==> config.mk <==
export PLATFORM = ihp-sg13g2
export DESIGN_NAME = mr_if
export DESIGN_NICKNAME = d
export VERILOG_FILES = /design/src/rtl/mr_pkg.sv /design/src/rtl/mr_fifo.sv /design/src/rtl/mr_if.sv
export SDC_FILE = /design/constraint.sdc
export NUM_CORES = 1
export LEC_CHECK = 0
export BUFFER_PORTS_ARGS = -buffer_cell sg13g2_buf_2
export CAP_MARGIN = 40
export CORE_ASPECT_RATIO = 0.8
export CORE_UTILIZATION = 57
export DETAILED_ROUTE_END_ITERATION = 10
export HOLD_SLACK_MARGIN = 0.02
export PLACE_DENSITY = 0.86
export SETUP_SLACK_MARGIN = 0.5
export SLEW_MARGIN = 30
export SYNTH_ARGS = -nofsm -noshare
export SYNTH_HDL_FRONTEND = slang
export SYNTH_SLANG_ARGS = --single-unit
==> constraint.sdc <==
create_clock -name clk -period 1.69 [get_ports clk]
set_input_delay 0.0845 -clock clk [delete_from_list [all_inputs] [get_ports clk]]
set_output_delay 0.0845 -clock clk [all_outputs]
set_load 0.02 [all_outputs]
==> src/rtl/mr_pkg.sv <==
// Shared types and defaults for the mr core fetch path.
// The fetch entry struct is sized by the package widths; mr_if defaults to them.
package mr_pkg;

  localparam int unsigned MR_XLEN    = 32;
  localparam int unsigned MR_IMAXLEN = 32;

  localparam logic [MR_XLEN-1:0] MR_RESET_PC = 32'h0000_0000;

  typedef struct packed {
    logic [MR_IMAXLEN-1:0] inst;
    logic [MR_XLEN-1:0]    pc;
  } mr_fetch_entry_t;

endpackage

==> src/rtl/mr_fifo.sv <==
// Small synchronous FIFO with flush; head is visible combinationally.
// Depth must be a power of two so the pointers wrap for free.
module mr_fifo #(
  parameter int unsigned Width = 32,
  parameter int unsigned Depth = 2,
  localparam int unsigned PtrW = $clog2(Depth),
  localparam int unsigned CntW = $clog2(Depth) + 1
) (
  input  logic             clk,
  input  logic             rst,
  input  logic             flush,
  input  logic             push,
  input  logic [Width-1:0] wdata,
  input  logic             pop,
  output logic [Width-1:0] rdata,
  output logic [CntW-1:0]  count,
  output logic             empty,
  output logic             full
);

  logic [Width-1:0] mem_q [Depth];
  logic [PtrW-1:0]  rd_q, wr_q;
  logic [CntW-1:0]  count_q;
  logic             do_push, do_pop;

  assign empty   = (count_q == '0);
  assign full    = (count_q == CntW'(Depth));
  assign do_pop  = pop & ~empty;
  // A push into a full FIFO is only honoured when a pop frees the slot in the same cycle.
  assign do_push = push & (~full | do_pop);

  assign rdata = mem_q[rd_q];
  assign count = count_q;

  always_ff @(posedge clk) begin
    if (rst || flush) begin
      rd_q    <= '0;
      wr_q    <= '0;
      count_q <= '0;
    end else begin
      if (do_push) wr_q <= wr_q + PtrW'(1);
      if (do_pop)  rd_q <= rd_q + PtrW'(1);
      count_q <= count_q + CntW'(do_push) - CntW'(do_pop);
    end
  end

  always_ff @(posedge clk) begin
    if (!rst && !flush && do_push) mem_q[wr_q] <= wdata;
  end

endmodule

==> src/rtl/mr_if.sv <==
// Fetch stage of the mr core: credit-limited in-order fetch with redirect and stale-drop.
// Optional MR_IF_RSP_BYPASS_EN forwards a response straight to decode when the buffer is empty.
module mr_if
  import mr_pkg::*;
#(
  parameter int unsigned       XLEN     = MR_XLEN,
  parameter int unsigned       IMAXLEN  = MR_IMAXLEN,
  parameter logic [XLEN-1:0]   RESET_PC = MR_RESET_PC,
  parameter int unsigned       DEPTH    = 2
) (
  input  logic               clk,
  input  logic               rst,
  output logic               mem_req_valid,
  input  logic               mem_req_ready,
  output logic [XLEN-1:0]    mem_req_addr,
  input  logic               mem_rsp_valid,
  input  logic [IMAXLEN-1:0] mem_rsp_data,
  input  logic               redirect_valid,
  input  logic [XLEN-1:0]    redirect_pc,
  output logic [IMAXLEN-1:0] inst,
  output logic [XLEN-1:0]    inst_pc,
  output logic               inst_valid,
  input  logic               inst_ready
);

  localparam int unsigned CntW = $clog2(DEPTH) + 1;
  localparam int unsigned EntW = $bits(mr_fetch_entry_t);

  // Word-granular PC; the low two address bits are always zero.
  logic [XLEN-3:0] pc_q;
  logic [CntW-1:0] drop_q;

  logic [XLEN-3:0] tag_head;
  logic [CntW-1:0] tag_count, buf_count;
  logic            tag_empty, tag_full, buf_empty, buf_full;
  mr_fetch_entry_t buf_head, rsp_entry, out_entry;

  logic            credit, req_fire, rsp, rsp_keep, byp, buf_push, buf_pop;
  logic [CntW:0]   in_flight;
  logic [CntW-1:0] outstanding_next;

  assign in_flight = {1'b0, tag_count} + {1'b0, buf_count};
  assign credit    = (in_flight < (CntW + 1)'(DEPTH));

  assign mem_req_valid = ~rst & credit;
  assign mem_req_addr  = rst ? '0 : {pc_q, 2'b00};
  assign req_fire      = mem_req_valid & mem_req_ready;

  // Memory shares our reset, so anything arriving during rst is ignored.
  assign rsp      = mem_rsp_valid & ~rst & ~tag_empty;
  assign rsp_keep = rsp & (drop_q == '0) & ~redirect_valid;

  assign rsp_entry = '{inst: mem_rsp_data, pc: {tag_head, 2'b00}};

`ifdef MR_IF_RSP_BYPASS_EN
  assign byp       = rsp_keep & buf_empty;
  assign out_entry = byp ? rsp_entry : buf_head;
`else
  assign byp       = 1'b0;
  assign out_entry = buf_head;
`endif

  assign inst_valid = ~rst & (~buf_empty | byp);
  assign inst       = inst_valid ? out_entry.inst : '0;
  assign inst_pc    = inst_valid ? out_entry.pc : '0;

  assign buf_push = rsp_keep & ~(byp & inst_ready);
  assign buf_pop  = ~rst & ~buf_empty & inst_ready;

  // Stale requests still in flight once this cycle's accept/return events settle.
  assign outstanding_next = tag_count + CntW'(req_fire) - CntW'(rsp);

  mr_fifo #(
    .Width (XLEN - 2),
    .Depth (DEPTH)
  ) u_tag_q (
    .clk   (clk),
    .rst   (rst),
    .flush (1'b0),
    .push  (req_fire),
    .wdata (pc_q),
    .pop   (rsp),
    .rdata (tag_head),
    .count (tag_count),
    .empty (tag_empty),
    .full  (tag_full)
  );

  mr_fifo #(
    .Width (EntW),
    .Depth (DEPTH)
  ) u_inst_buf (
    .clk   (clk),
    .rst   (rst),
    .flush (redirect_valid),
    .push  (buf_push),
    .wdata (rsp_entry),
    .pop   (buf_pop),
    .rdata (buf_head),
    .count (buf_count),
    .empty (buf_empty),
    .full  (buf_full)
  );

  always_ff @(posedge clk) begin
    if (rst) begin
      pc_q   <= RESET_PC[XLEN-1:2];
      drop_q <= '0;
    end else if (redirect_valid) begin
      pc_q   <= redirect_pc[XLEN-1:2];
      drop_q <= outstanding_next;
    end else begin
      if (req_fire) pc_q <= pc_q + (XLEN - 2)'(1);
      if (rsp && drop_q != '0) drop_q <= drop_q - CntW'(1);
    end
  end

  logic unused_bits;
  assign unused_bits = ^{redirect_pc[1:0], tag_full, buf_full};

endmodule

======== Word level (Yosys, flattened, before mapping) ========
Memory sizes are Yosys's and may differ from the RTL's. A register that Yosys moved wholly into a read port is not among the register bits.
Index checks and enable logic that the tools add are counted.
cells by class
  add/subtract/negate cells ............... 13
  order comparisons ....................... 1
  eq/ne operators ......................... 2
  mux-type cells .......................... 15
  bitwise logic cells ..................... 20
  reduce and logical (&&, ||, !) cells .... 13
operators by type and width
  kind                                                 number
  2-to-1 mux 32 bit                                    3
  2-to-1 mux 30 bit                                    2
  adder 30 x 1 -> 30 bit (second input constant)       1
  AND 1 bit                                            12
  2-to-1 mux 1 bit                                     8
  adder 2 x 1 -> 2 bit                                 3
  logical NOT 2 bit                                    3
  inverter 1 bit                                       6
  nonzero test 2 bit                                   3
  subtractor 2 x 1 -> 2 bit                            3
  adder 1 bit (second input constant)                  4
  equality test 2 bit (second input constant)          2
  logical AND 1 bit                                    4
  2-to-1 mux 2 bit                                     2
  adder 2 x 2 -> 3 bit                                 1
  < comparator 3 x 2 -> 1 bit (second input constant)  1
  logical NOT 1 bit                                    2
  OR 1 bit                                             2
  subtractor 2 x 1 -> 2 bit (second input constant)    1
  logical OR 1 bit                                     1
storage, ports and cells
  bits in registers ....................... 40
  RAM bits ................................ 184
  input bits .............................. 70
  output and inout bits ................... 98
  memories ................................ 2
memories
  name              depth  width  rd ports  clocked after Yosys merged registers in  write ports  line           text
  u_inst_buf.mem_q  2      62     1         1                                        1            mr_fifo.sv:21  logic [Width-1:0] mem_q [Depth];
  u_tag_q.mem_q     2      30     1         1                                        1            mr_fifo.sv:21

======== Longest topological paths before layout ========
Gate-level depths: netlist of run 1.
  depth in word-level cells ............... 10
  depth in mapped cells ................... 9
  gate-level depth less buffers ........... 6

======== Modules after synthesis ========
Synthesis of run 1 repeated with hierarchy kept, for this count alone.
second synthesis, totals
  cells, all modules ...................... 928
  area, all modules ....................... 20872.9 um^2
modules (own cells, without submodules)
  module                 times used  cells each  area each (um^2)  seq. area each (um^2)
  mr_fifo at u_inst_buf  1           376         10850.1           6515.5
  mr_fifo at u_tag_q     1           192         5283.5            3184.3
  mr_if                  1           360         4739.2            1567.6

======== Worst setup path before layout of run 1 ========
OpenSTA, ideal clock, no wires.
  kind .................................... reg-to-reg
  start point ............................. reg pc_q[13]
  end point ............................... reg pc_q[23]
  data arrival time ....................... 1125 ps
  data required time ...................... 1560 ps
  setup slack ............................. 435 ps
  cell stages (with the launch flop) ...... 7
  path buffers ............................ 1
  cells stage by stage .................... dfrbpq_1 buf_8 nand4_1 or4_1 nor4_1 mux2_1 nor3_1
on the way
  longest elaborated chain between the ends .. 3
RTL lines
  item                      line          text
  start: declaration        mr_if.sv:30   logic [XLEN-3:0] pc_q;
  start signal: assignment  mr_if.sv:107  pc_q <= RESET_PC[XLEN-1:2];
  start signal: assignment  mr_if.sv:110  pc_q <= redirect_pc[XLEN-1:2];
  start signal: assignment  mr_if.sv:113  if (req_fire) pc_q <= pc_q + (XLEN - 2)'(1);
  adder 30 x 1 -> 30 bit    mr_if.sv:113
  2-to-1 mux 30 bit         mr_if.sv:113
  2-to-1 mux 30 bit         mr_if.sv:109  end else if (redirect_valid) begin
No other way between the ends. The select of a mux whose other input is x is not followed.
A chain may end at the register's enable or synchronous reset.

======== Final worst setup path of run 1 ========
  start point ............................. reg u_inst_buf.count_q[0] (netlist: u_inst_buf.count[0])
  end point ............................... reg u_inst_buf.wr_q
on the way
  longest elaborated chain between the ends .. 7
  elaborated cells on any way between the ends .. 9
  those cells by class .................... 1 x eq/ne; 7 x bitwise; 1 x reduce/logical
RTL lines
  item                      line                        text
  start: declaration        mr_fifo.sv:23               logic [CntW-1:0] count_q;
  start signal: assignment  mr_fifo.sv:43               count_q <= count_q + CntW'(do_push) - CntW'(do_pop);
  logical NOT 2 bit         mr_fifo.sv:26               assign empty = (count_q == '0);
  inverter 1 bit            mr_fifo.sv:28, mr_if.sv:68
  AND 1 bit (2 in series)   mr_if.sv:68                 assign buf_pop = ~rst & ~buf_empty & inst_ready;
  AND 1 bit                 mr_fifo.sv:28               assign do_pop = pop & ~empty;
  OR 1 bit *                mr_fifo.sv:30               assign do_push = push & (~full | do_pop);
  AND 1 bit *               mr_fifo.sv:30
  end signal: assignment    mr_fifo.sv:41               if (do_push) wr_q <= wr_q + PtrW'(1);
  end: declaration          mr_fifo.sv:22               logic [PtrW-1:0] rd_q, wr_q;
Mark *: on every way between the ends. The rest lies on a longest branch, timed or not.

==> impl_results.md, run 1 <==
* Netlist cell types at 32
* Slew HR at 0.882
* Largest family of logic cells by synthesized area: multiplexers
* CP max stage cell: nor4_2
* Max frequency at 642 MHz
* Vias in the first global route at 9320
* Combinational share of power at 0.133
* Mapped Area at 20100 sq um
* Slew @ Worst Pin at 0.295 ns
* Routed vias/inst at 6.12
* CP endpoint: u_inst_buf.wr_q$_SDFFE_PP0P_
* Vias at 9707
* Die W at 245 um
* Switching portion of total power at 0.191
* WHS at 0.0607 ns
* CTS clk-pin slew, worst paths at 0.03 ns
* Clock Tree Root: buf_8
* Pwr Total at 16.0 mW
* CP peak stage delay at 0.23 ns
* Initial Util at 0.576
* Kind of critical path: register to register
* CTS Buf Count at 38
* Final WL at 52000 um
* Clock Skews at 0.0106 ns
* # setup viols final at 0
* CTS tree: built
* Final Cell Area at 28600 sq um
* Multiplexer area fraction after synthesis at 0.188
* Tcrit/Tclk final at 0.922
* Fraction of layout cells with a size suffix above 1 at 0.250
* Tap cells at 0
* Flop pwr share at 0.562
* FF-to-FF setup slack at 0.13 ns
* Worst hold path class: input port to register
* DP Area at 23200 sq um
* Area grow syn2layout at 42.5%
* Port bufs at 161
* Initial DRC count at 786
* GPL Wtd Cong at 0.540
* Reg2reg start: u_inst_buf.count[0]$_SDFF_PP0_
* Most frequent cell after synthesis: dfrbpq_1
* Largest net degree at the start of global routing at 9
* Crit-path cells: nand2b_1, o21ai_1, nor4_2, buf_1, buf_1, buf_2, buf_8, buf_1, buf_1, buf_2, buf_8, xnor2_1, nor2_1
* Boundary Pins at 168
* Initial antenna violation count at 0
* Internal power at 13.0 mW
* Critical Path RT at 1.85 ns
* Grt ovf at 0
* Max-cap violations at 0
* Yosys top cell by area: dfrbpq_1
* RSZ-0062 raised after global routing: true
* Die Height at 203 um
* Clock Sinks at 226
* Leak at 704 nW
* Final Hold Fails at 0
* Hold path depth at 3
* Metal3 Wirelength at 19900 um
* Routed length on Metal2 at 27900 um
* Register bit count reported by yosys at 226
* Register area share after synthesis at 0.552
* First-pass GRT wire length at 68200 um
* Die Footprint at 49600 sq um
* Critical Path Source: u_inst_buf.count[0]$_SDFF_PP0_
* Antenna Cells at 0
* Util after Layout at 0.821
* Reg2Reg Depth at 13
* CP dominant cell by count: buf_1
* DR WL/cell at 32.8 um
* Startpoint types: register
* Routed Antenna Nets at 0
* Crit path DAT at 1.71 ns
* Most used flip-flop cell after synthesis: dfrbpq_1
* Compound-cell area share of the yosys netlist at 0.0592
* Layout net count at 1655
* Most area-consuming cells after synthesis: dfrbpq_1 55%, mux2_1 19%, a21oi_1 4.1%, nor2b_1 4.1%, nor2_1 3.3%
* Endpoint of the worst-slack reg-to-reg timing path: u_inst_buf.wr_q$_SDFFE_PP0P_
* CP max FO at 3
* Net Switching at 3.06 mW
* Core area at 34800 sq um
* Syn Area/Cell at 20.2 sq um
* Critical hold path startpoint: redirect_pc[31]
* Synth top area share at 0.552
* Ys Warns at 1
* Metal4 WL at 4120 um
* Gr usage total at 0.118
* Outcome: completed
* VDD IR max at 10.5 mV
* Synth cell count leaders: 226 x dfrbpq_1, 208 x mux2_1, 90 x a21oi_1, 90 x nor2_1, 90 x nor2b_1
* Setup_tns at 0 ns
* Worst-Skew Late Latency at 0.29 ns
* TritonRoute pass-1 iters at 4
* Synthesized instance count at 993
* Xor-xnor portion of the synthesized cell area at 0.0188
* Final Max Slew Viols at 0
* Clock Path Buffers at 3
* Max-fanout violation count at 0
* CP endpoint kind: register
* CTS H-tree lvls at 3
* Clock share of power at 0.305
* HPWL Detailed at 28500 um
* Site Rows at 44
* Simple-gate share of the synthesized area at 0.131
* # DRC at 0
* Pwr Density at 561 nW/um^2
* Minimum clock period at 1.56 ns
[area by class of cell]
| cell class | instances | area (sq um) |
|---|---|---|
| Inverter | 11 | 61.7 |
| Multi-Input combinational cell | 659 | 8240 |
| Tie cell | 230 | 1670 |
| Sequential cell | 226 | 11100 |
| Fill cell | 1025 | 6230 |
| Timing Repair Buffer | 419 | 5800 |
| Clock buffer | 42 | 1710 |
[cell families after synthesis]
| family | after synthesis |
|---|---|
| buffers and inverters | 106 |
| AO/OA/AOI/OAI | 130 |
| XOR/XNOR | 26 |
| AND/OR/NAND/NOR | 295 |
| flip-flops | 226 |
| multiplexers | 208 |
| other | 2 |
[critical path: cells and delay by family, from the launching register on]
family	cells	cell delay, ns
flip-flops	1	0.19
buffers and inverters	8	0.64
AND/OR/NAND/NOR	3	0.39
AO/OA/AOI/OAI	1	0.10
XOR/XNOR	1	0.09
[layout by cell type, fill, tap and decap left out, drive strengths merged]
| cell type | synthesis | final |
|---|---|---|
| a22oi | 2 | 2 |
| or2 | 6 | 6 |
| nor2b | 90 | 90 |
| inv | 11 | 11 |
| and3 | 2 | 2 |
| dfrbpq | 226 | 226 |
| dlygate4sd3 | 0 | 61 |
| and4 | 4 | 4 |
| nor3 | 16 | 16 |
| tielo | 1 | 4 |
| nand3 | 12 | 12 |
| nor4 | 18 | 18 |
| and2 | 8 | 8 |
| xnor2 | 17 | 17 |
| mux2 | 208 | 208 |
| nor2 | 90 | 90 |
| o21ai | 37 | 37 |
| a21o | 1 | 1 |
| or3 | 1 | 1 |
| nand4 | 11 | 11 |
| a21oi | 90 | 90 |
| nand2 | 31 | 31 |
| tiehi | 1 | 226 |
| nand2b | 5 | 5 |
| or4 | 1 | 1 |
| buf | 95 | 400 |
| xor2 | 9 | 9 |
[flip-flops by register name, indices dropped and copies added (netlist names), named ones only]
| name | cells |
|---|---|
| u_inst_buf.count | 2 |
| u_inst_buf.mem_q | 124 |
| pc_q | 30 |
| drop_q | 2 |
| u_inst_buf.rd_q | 1 |
| u_tag_q.rd_q | 1 |
| u_tag_q.wr_q | 1 |
| u_tag_q.count | 2 |
| u_tag_q.mem_q | 60 |
| u_inst_buf.wr_q | 1 |
[power by group through the flow]
stage / Sequential (mW) / Clock, mW / Combinational, mW
2_1_floorplan: 8.84 / 0 / 1.37
3_3_place_gp: 8.95 / 0 / 1.62
3_5_place_dp: 9.00 / 0 / 1.69
4_1_cts: 8.95 / 4.83 / 1.90
5_1_grt: 9.07 / 5.08 / 2.29
6_report: 9.01 / 4.90 / 2.13
[worst min-delay path by stage]
stage	to	slack, ns
2_1_floorplan	pc_q[0]$_SDFFE_PP0P_	0.19
3_3_place_gp	pc_q[0]$_SDFFE_PP0P_	0.27
3_5_place_dp	u_tag_q.wr_q$_SDFFE_PP0P_	0.27
4_1_cts	u_inst_buf.mem_q[0][60]$_DFFE_PP_	-0.007
5_1_grt	pc_q[29]$_SDFFE_PP0P_	0.04
6_report	pc_q[29]$_SDFFE_PP0P_	0.06
[stage by stage]
stage	cells	setup slack [ns]
3_5_place_dp	1395	0.155
6_report	1587	0.132
4_1_cts	1558	0.390
5_1_grt	1587	0.0802
2_1_floorplan	1221	0.470
3_3_place_gp	1395	0.168
[what timing repair did]
| item | CTS | global route |
|---|---|---|
| gates resized for setup | 191 | 84 |
| hold endpoints to repair | 94 | 2 |
| hold buffers | 60 | 1 |
| setup buffers | 61 | 28 |
| pin swaps | 44 | 30 |
| endpoints found under the setup margin | 270 | 288 |
[metal layers]
metal	vias to the layer above	part of all wire	track usage
Metal5	-	0.00075	0
Metal4	4	0.079	0.00595
Metal3	527	0.38	0.170
Metal2	4630	0.54	0.309
Metal1	4546	-	-
Power figures use the tool's default switching activity.
==> inputs of run 2 (changes only) <==
--- a/config.mk
+++ b/config.mk
@@ -12,7 +12,7 @@
 export DETAILED_ROUTE_END_ITERATION = 10
 export HOLD_SLACK_MARGIN = 0.02
 export PLACE_DENSITY = 0.86
-export SETUP_SLACK_MARGIN = 0.5
+export SETUP_SLACK_MARGIN = 0.3
 export SLEW_MARGIN = 30
 export SYNTH_ARGS = -nofsm -noshare
 export SYNTH_HDL_FRONTEND = slang
==> constraint.sdc (replaced) <==
create_clock -name clk -period 1.69 [get_ports clk]
set_input_delay 0.0845 -clock clk [delete_from_list [all_inputs] [get_ports clk]]
set_output_delay 0.0845 -clock clk [all_outputs]
set_load 0.05 [all_outputs]
==> impl_results.md, run 2 (synthesis results as in run 1) <==
* Outcome: completed
* Tcrit/Tclk final at 0.818
* Die Height at 203 um
* Pwr Total at 15.7 mW
* Cells after DPL at 1395
* Core area at 34800 sq um
* Reg with most FFs: u_inst_buf.mem_q
* VDD IR max at 6.63 mV
* Final WL at 41200 um
* Worst Hold End: pc_q[3]$_SDFFE_PP0P_
* CTS Buf Count at 38
* Most common cell after layout, fill and taps aside: tiehi
* Worst hold path class: input port to register
* Hold path depth at 3
* Metal4 WL at 1720 um
* Boundary Pins at 168
* FF-to-FF setup slack at 0.32 ns
* Metal3 Wirelength at 17300 um
* RSZ-0062 raised after global routing: true
* Max FFs per register at 124
* Pwr Density at 585 nW/um^2
* Worst setup slack after layout at 0.308 ns
* Fin cells at 1520
* Startpoint types: register
* Antenna Cells at 0
* Max-cap violations at 0
* Grt ovf at 0
* Routed length on Metal2 at 22200 um
* First-pass GRT wire length at 60400 um
* Slew HR at 0.880
* Initial antenna violation count at 0
* Crit path DAT at 1.30 ns
* CTS tree: built
* Site Rows at 44
* Final Hold Fails at 0
* Largest net degree at the start of global routing at 9
* Critical hold path startpoint: redirect_pc[5]
* Initial DRC count at 513
* Worst-Skew Late Latency at 0.29 ns
* Die W at 245 um
* Minimum clock period at 1.38 ns
* CTS H-tree lvls at 3
* Vias in the first global route at 8708
* Util after Layout at 0.772
* Port bufs at 161
* Reg2Reg Depth at 7
* Fraction of layout cells with a size suffix above 1 at 0.214
* # DRC at 0
* GPL Wtd Cong at 0.536
* Sequential standard cell area at 11100 sq um
* Pre-CTS setup slack at 0.170 ns
* CTS clk-pin slew, worst paths at 0.03 ns
* TritonRoute pass-1 iters at 5
* # setup viols final at 0
* HPWL Detailed at 28600 um
* Reg2reg start: pc_q[6]$_SDFFE_PP0P_
* CP endpoint kind: output pin
* Area grow syn2layout at 34.0%
* Max-fanout violation count at 0
* Top flop regs: u_inst_buf.mem_q: 124 flops, u_tag_q.mem_q: 60 flops, pc_q: 30 flops
* Clock Tree Root: buf_8
* CP max FO at 8
* Clock Skews at 0.00478 ns
* Leak at 736 nW
* Area of the multi-input gates at 8160 sq um
* Layout net count at 1588
* Final Max Slew Viols at 0
* Routed Antenna Nets at 0
* Vias at 8522
* Endpoint of the worst-slack reg-to-reg timing path: pc_q[13]$_SDFFE_PP0P_
* Kind of critical path: register to output pin
* Most frequent cells in the layout: 226 x tiehi, 212 x dfrbpq_1, 208 x mux2_1
* Tap cells at 0
* Critical Path Source: u_inst_buf.count[1]$_SDFF_PP0_
* Fillers at 1283
* Critical Path RT at 1.61 ns
* Die Footprint at 49600 sq um
* DR WL/cell at 27.1 um
* Clock Sinks at 226
* Max frequency at 724 MHz
* Setup_tns at 0 ns
* Initial Util at 0.576
* Clock Path Buffers at 3
* Gr usage total at 0.103
* Routed vias/inst at 5.61
* Slew @ Worst Pin at 0.302 ns
[run 2: changes by cell type in the layout (fill, tap and decap cells not counted), sizes merged]
cell	delta
buf	-65
dlygate4sd3	-2
[run 2: layer usage]
layer | vias up | share of wire | GRT usage
Metal5 | - | 0.00036 | 0
Metal2 | 3881 | 0.54 | 0.257
Metal1 | 4402 | - | -
Metal3 | 235 | 0.42 | 0.161
Metal4 | 4 | 0.042 | 0.00379
[run 2: worst max-delay path by stage]
stage | endpoint | slack (ns) | depth (start not counted)
2_1_floorplan | u_tag_q.mem_q[1][10]$_DFFE_PP_ | 0.41 | 7
3_3_place_gp | u_tag_q.mem_q[1][14]$_DFFE_PP_ | 0.23 | 8
3_5_place_dp | u_inst_buf.mem_q[0][29]$_DFFE_PP_ | 0.17 | 8
4_1_cts | pc_q[17]$_SDFFE_PP0P_ | 0.27 | 7
5_1_grt | inst[2] | 0.23 | 6
6_report | inst[2] | 0.31 | 6
[run 2: metrics by stage]
step	area, sq um	hold WS, ns
2_1_floorplan	21700	0.194
3_3_place_gp	23100	0.272
3_5_place_dp	23100	0.275
4_1_cts	25900	0.0239
5_1_grt	26900	0.0339
6_report	26900	0.0425
[run 2: worst max-delay path, stage by stage, from the launching register on]
cell and delay [ns]:
dfrbpq_2 0.22, nor2_1 0.06, or2_2 0.19, buf_8 0.12, buf_2 0.13, nor2_1 0.12, buf_4 0.16
[run 2: report_power, final]
part / total [mW] / switching (mW) / internal, mW
clock: 4.82 / 1.60 / 3.22
combinational: 1.93 / 0.849 / 1.08
sequential: 8.97 / 0.375 / 8.60
total: 15.7 / 2.82 / 12.9
[run 2: area by class of cell]
cell class,count,share of cell area
clock buffer,42,0.0636
sequential,226,0.413
inverter,11,0.00223
timing repair buffer,352,0.155
tie,230,0.0621
multi-input combinational,659,0.304
[run 2: what timing repair did]
| action | 4_1_cts | 5_1_grt |
|---|---|---|
| hold buffers | 59 | 0 |
| endpoints found under the setup margin | 191 | 188 |
| setup buffers | 7 | 17 |
| gates resized for setup | 34 | 149 |
| hold endpoints to repair | 91 | 0 |
| pin swaps | 5 | 10 |
==> inputs of run 3 (changes only) <==
==> constraint.sdc (replaced) <==
create_clock -name clk -period 1.3 [get_ports clk]
set_input_delay 0.065 -clock clk [delete_from_list [all_inputs] [get_ports clk]]
set_output_delay 0.065 -clock clk [all_outputs]
set_load 0.05 [all_outputs]
==> impl_results.md, run 3 (synthesis results as in run 1) <==
* Worst-Skew Late Latency at 0.30 ns
* Final Hold Fails at 0
* GPL Wtd Cong at 0.533
* Worst setup slack after layout at -0.130 ns
* CTS tree: built
* Final Max Slew Viols at 0
* Tap cells at 0
* CTS H-tree lvls at 3
* Startpoint types: register
* Vias in the first global route at 9509
* First-pass GRT wire length at 70500 um
* Leak at 652 nW
* Hold path depth at 3
* Max-fanout violation count at 0
* Clock Path Buffers at 3
* Sequential standard cell area at 11100 sq um
* CTS clk-pin slew, worst paths at 0.03 ns
* Routed length on Metal2 at 29800 um
* Max FFs per register at 124
* # setup viols final at 57
* Fraction of layout cells with a size suffix above 1 at 0.315
* Gr usage total at 0.121
* Metal3 Wirelength at 20200 um
* Die W at 245 um
* Max-cap violations at 0
* Largest net degree at the start of global routing at 9
* Final WL at 55300 um
* Pwr Density at 696 nW/um^2
* Pwr Total at 21.3 mW
* DR WL/cell at 34.7 um
* Die Footprint at 49600 sq um
* Slew HR at 0.890
* Reg with most FFs: u_inst_buf.mem_q
* Layout net count at 1659
* Worst hold path class: input port to register
* Core area at 34800 sq um
* Most frequent cells in the layout: 226 x tiehi, 218 x dfrbpq_1, 208 x mux2_1
* Fillers at 858
* RSZ-0062 raised after global routing: true
* Slew @ Worst Pin at 0.275 ns
* Reg2Reg Depth at 8
* CP max FO at 3
* Crit path DAT at 1.57 ns
* Initial DRC count at 764
* Vias at 9970
* Top flop regs: u_inst_buf.mem_q: 124 flops, u_tag_q.mem_q: 60 flops, pc_q: 30 flops
* Area of the multi-input gates at 8580 sq um
* Tcrit/Tclk final at 1.10
* Failing checks: negative setup slack
* Initial antenna violation count at 0
* Grt ovf at 0
* VDD IR max at 7.62 mV
* Antenna Cells at 0
* TritonRoute pass-1 iters at 5
* # DRC at 0
* Port bufs at 161
* Max frequency at 699 MHz
* Routed vias/inst at 6.27
* Critical Path RT at 1.44 ns
* Util after Layout at 0.877
* Kind of critical path: register to register
* Site Rows at 44
* Clock Skews at 0.0140 ns
* Outcome: finished, violations left
* Boundary Pins at 168
* Initial Util at 0.576
* Clock Sinks at 226
* Die Height at 203 um
* Most common cell after layout, fill and taps aside: tiehi
* Clock Tree Root: buf_8
* Minimum clock period at 1.43 ns
* Metal4 WL at 5130 um
* CP endpoint kind: register
* Routed Antenna Nets at 0
* HPWL Detailed at 29300 um
* CTS Buf Count at 38
* Area grow syn2layout at 52.3%
==> run 3: per-layer routing <==
layer | share of wire | track usage
Metal4 | 0.093 | 0.00844
Metal5 | 0.0028 | 0
Metal3 | 0.37 | 0.168
Metal2 | 0.54 | 0.325
==> run 3: what timing repair did <==
item,CTS,global route
hold endpoints to repair,95,0
pin swaps,80,51
hold buffers,63,0
resized for setup,247,161
endpoints found under the setup margin,305,311
setup buffers,41,18
==> run 3: worst paths after layout <==
path,start,end,slack [ns]
worst max-delay path,u_tag_q.count[1]$_SDFF_PP0_,pc_q[1]$_SDFFE_PP0P_,-0.13
worst min-delay path,rst,u_tag_q.rd_q$_SDFFE_PP0P_,0.07
worst max register to register,u_tag_q.count[1]$_SDFF_PP0_,pc_q[1]$_SDFFE_PP0P_,-0.13
worst min register to register,u_tag_q.mem_q[1][16]$_DFFE_PP_,u_tag_q.mem_q[1][16]$_DFFE_PP_,0.28
==> run 3: final cells by class <==
type                       instances  area share
multi-input combinational        659       0.281
timing repair buffer             423       0.242
sequential                       226       0.363
inverter                          11     0.00273
tie                              230      0.0547
clock buffer                      42      0.0560
==> run 3: power by group <==
group	switching, mW	total, mW	internal [mW]
Clock	2.25	6.44	4.19
Sequential	0.547	11.7	11.2
Combinational	1.45	3.11	1.66
Total	4.25	21.3	17.0
==> run 3: worst max-delay path, stage by stage (launching register included) <==
cell and delay (ns):
dfrbpq_2 0.19, buf_2 0.08, or3_1 0.21, nor3_2 0.16, buf_2 0.14, buf_8 0.08
xnor2_1 0.15, nand2_1 0.10, a21oi_1 0.16
==> run 3: per-stage QoR <==
step / TNS, ns / hold WS, ns / std cells / instance area, sq um / setup WS [ns]
2_1_floorplan: 0 / 0.175 / 1221 / 22600 / 0.0814
3_3_place_gp: 0 / 0.260 / 1427 / 24100 / 0.0418
3_5_place_dp: -0.0240 / 0.263 / 1427 / 24100 / -0.00614
4_1_cts: 0 / 0.0330 / 1573 / 29200 / 0.0171
5_1_grt: -16.84 / 0.0462 / 1591 / 30500 / -0.155
6_report: -1.46 / 0.0707 / 1591 / 30500 / -0.130
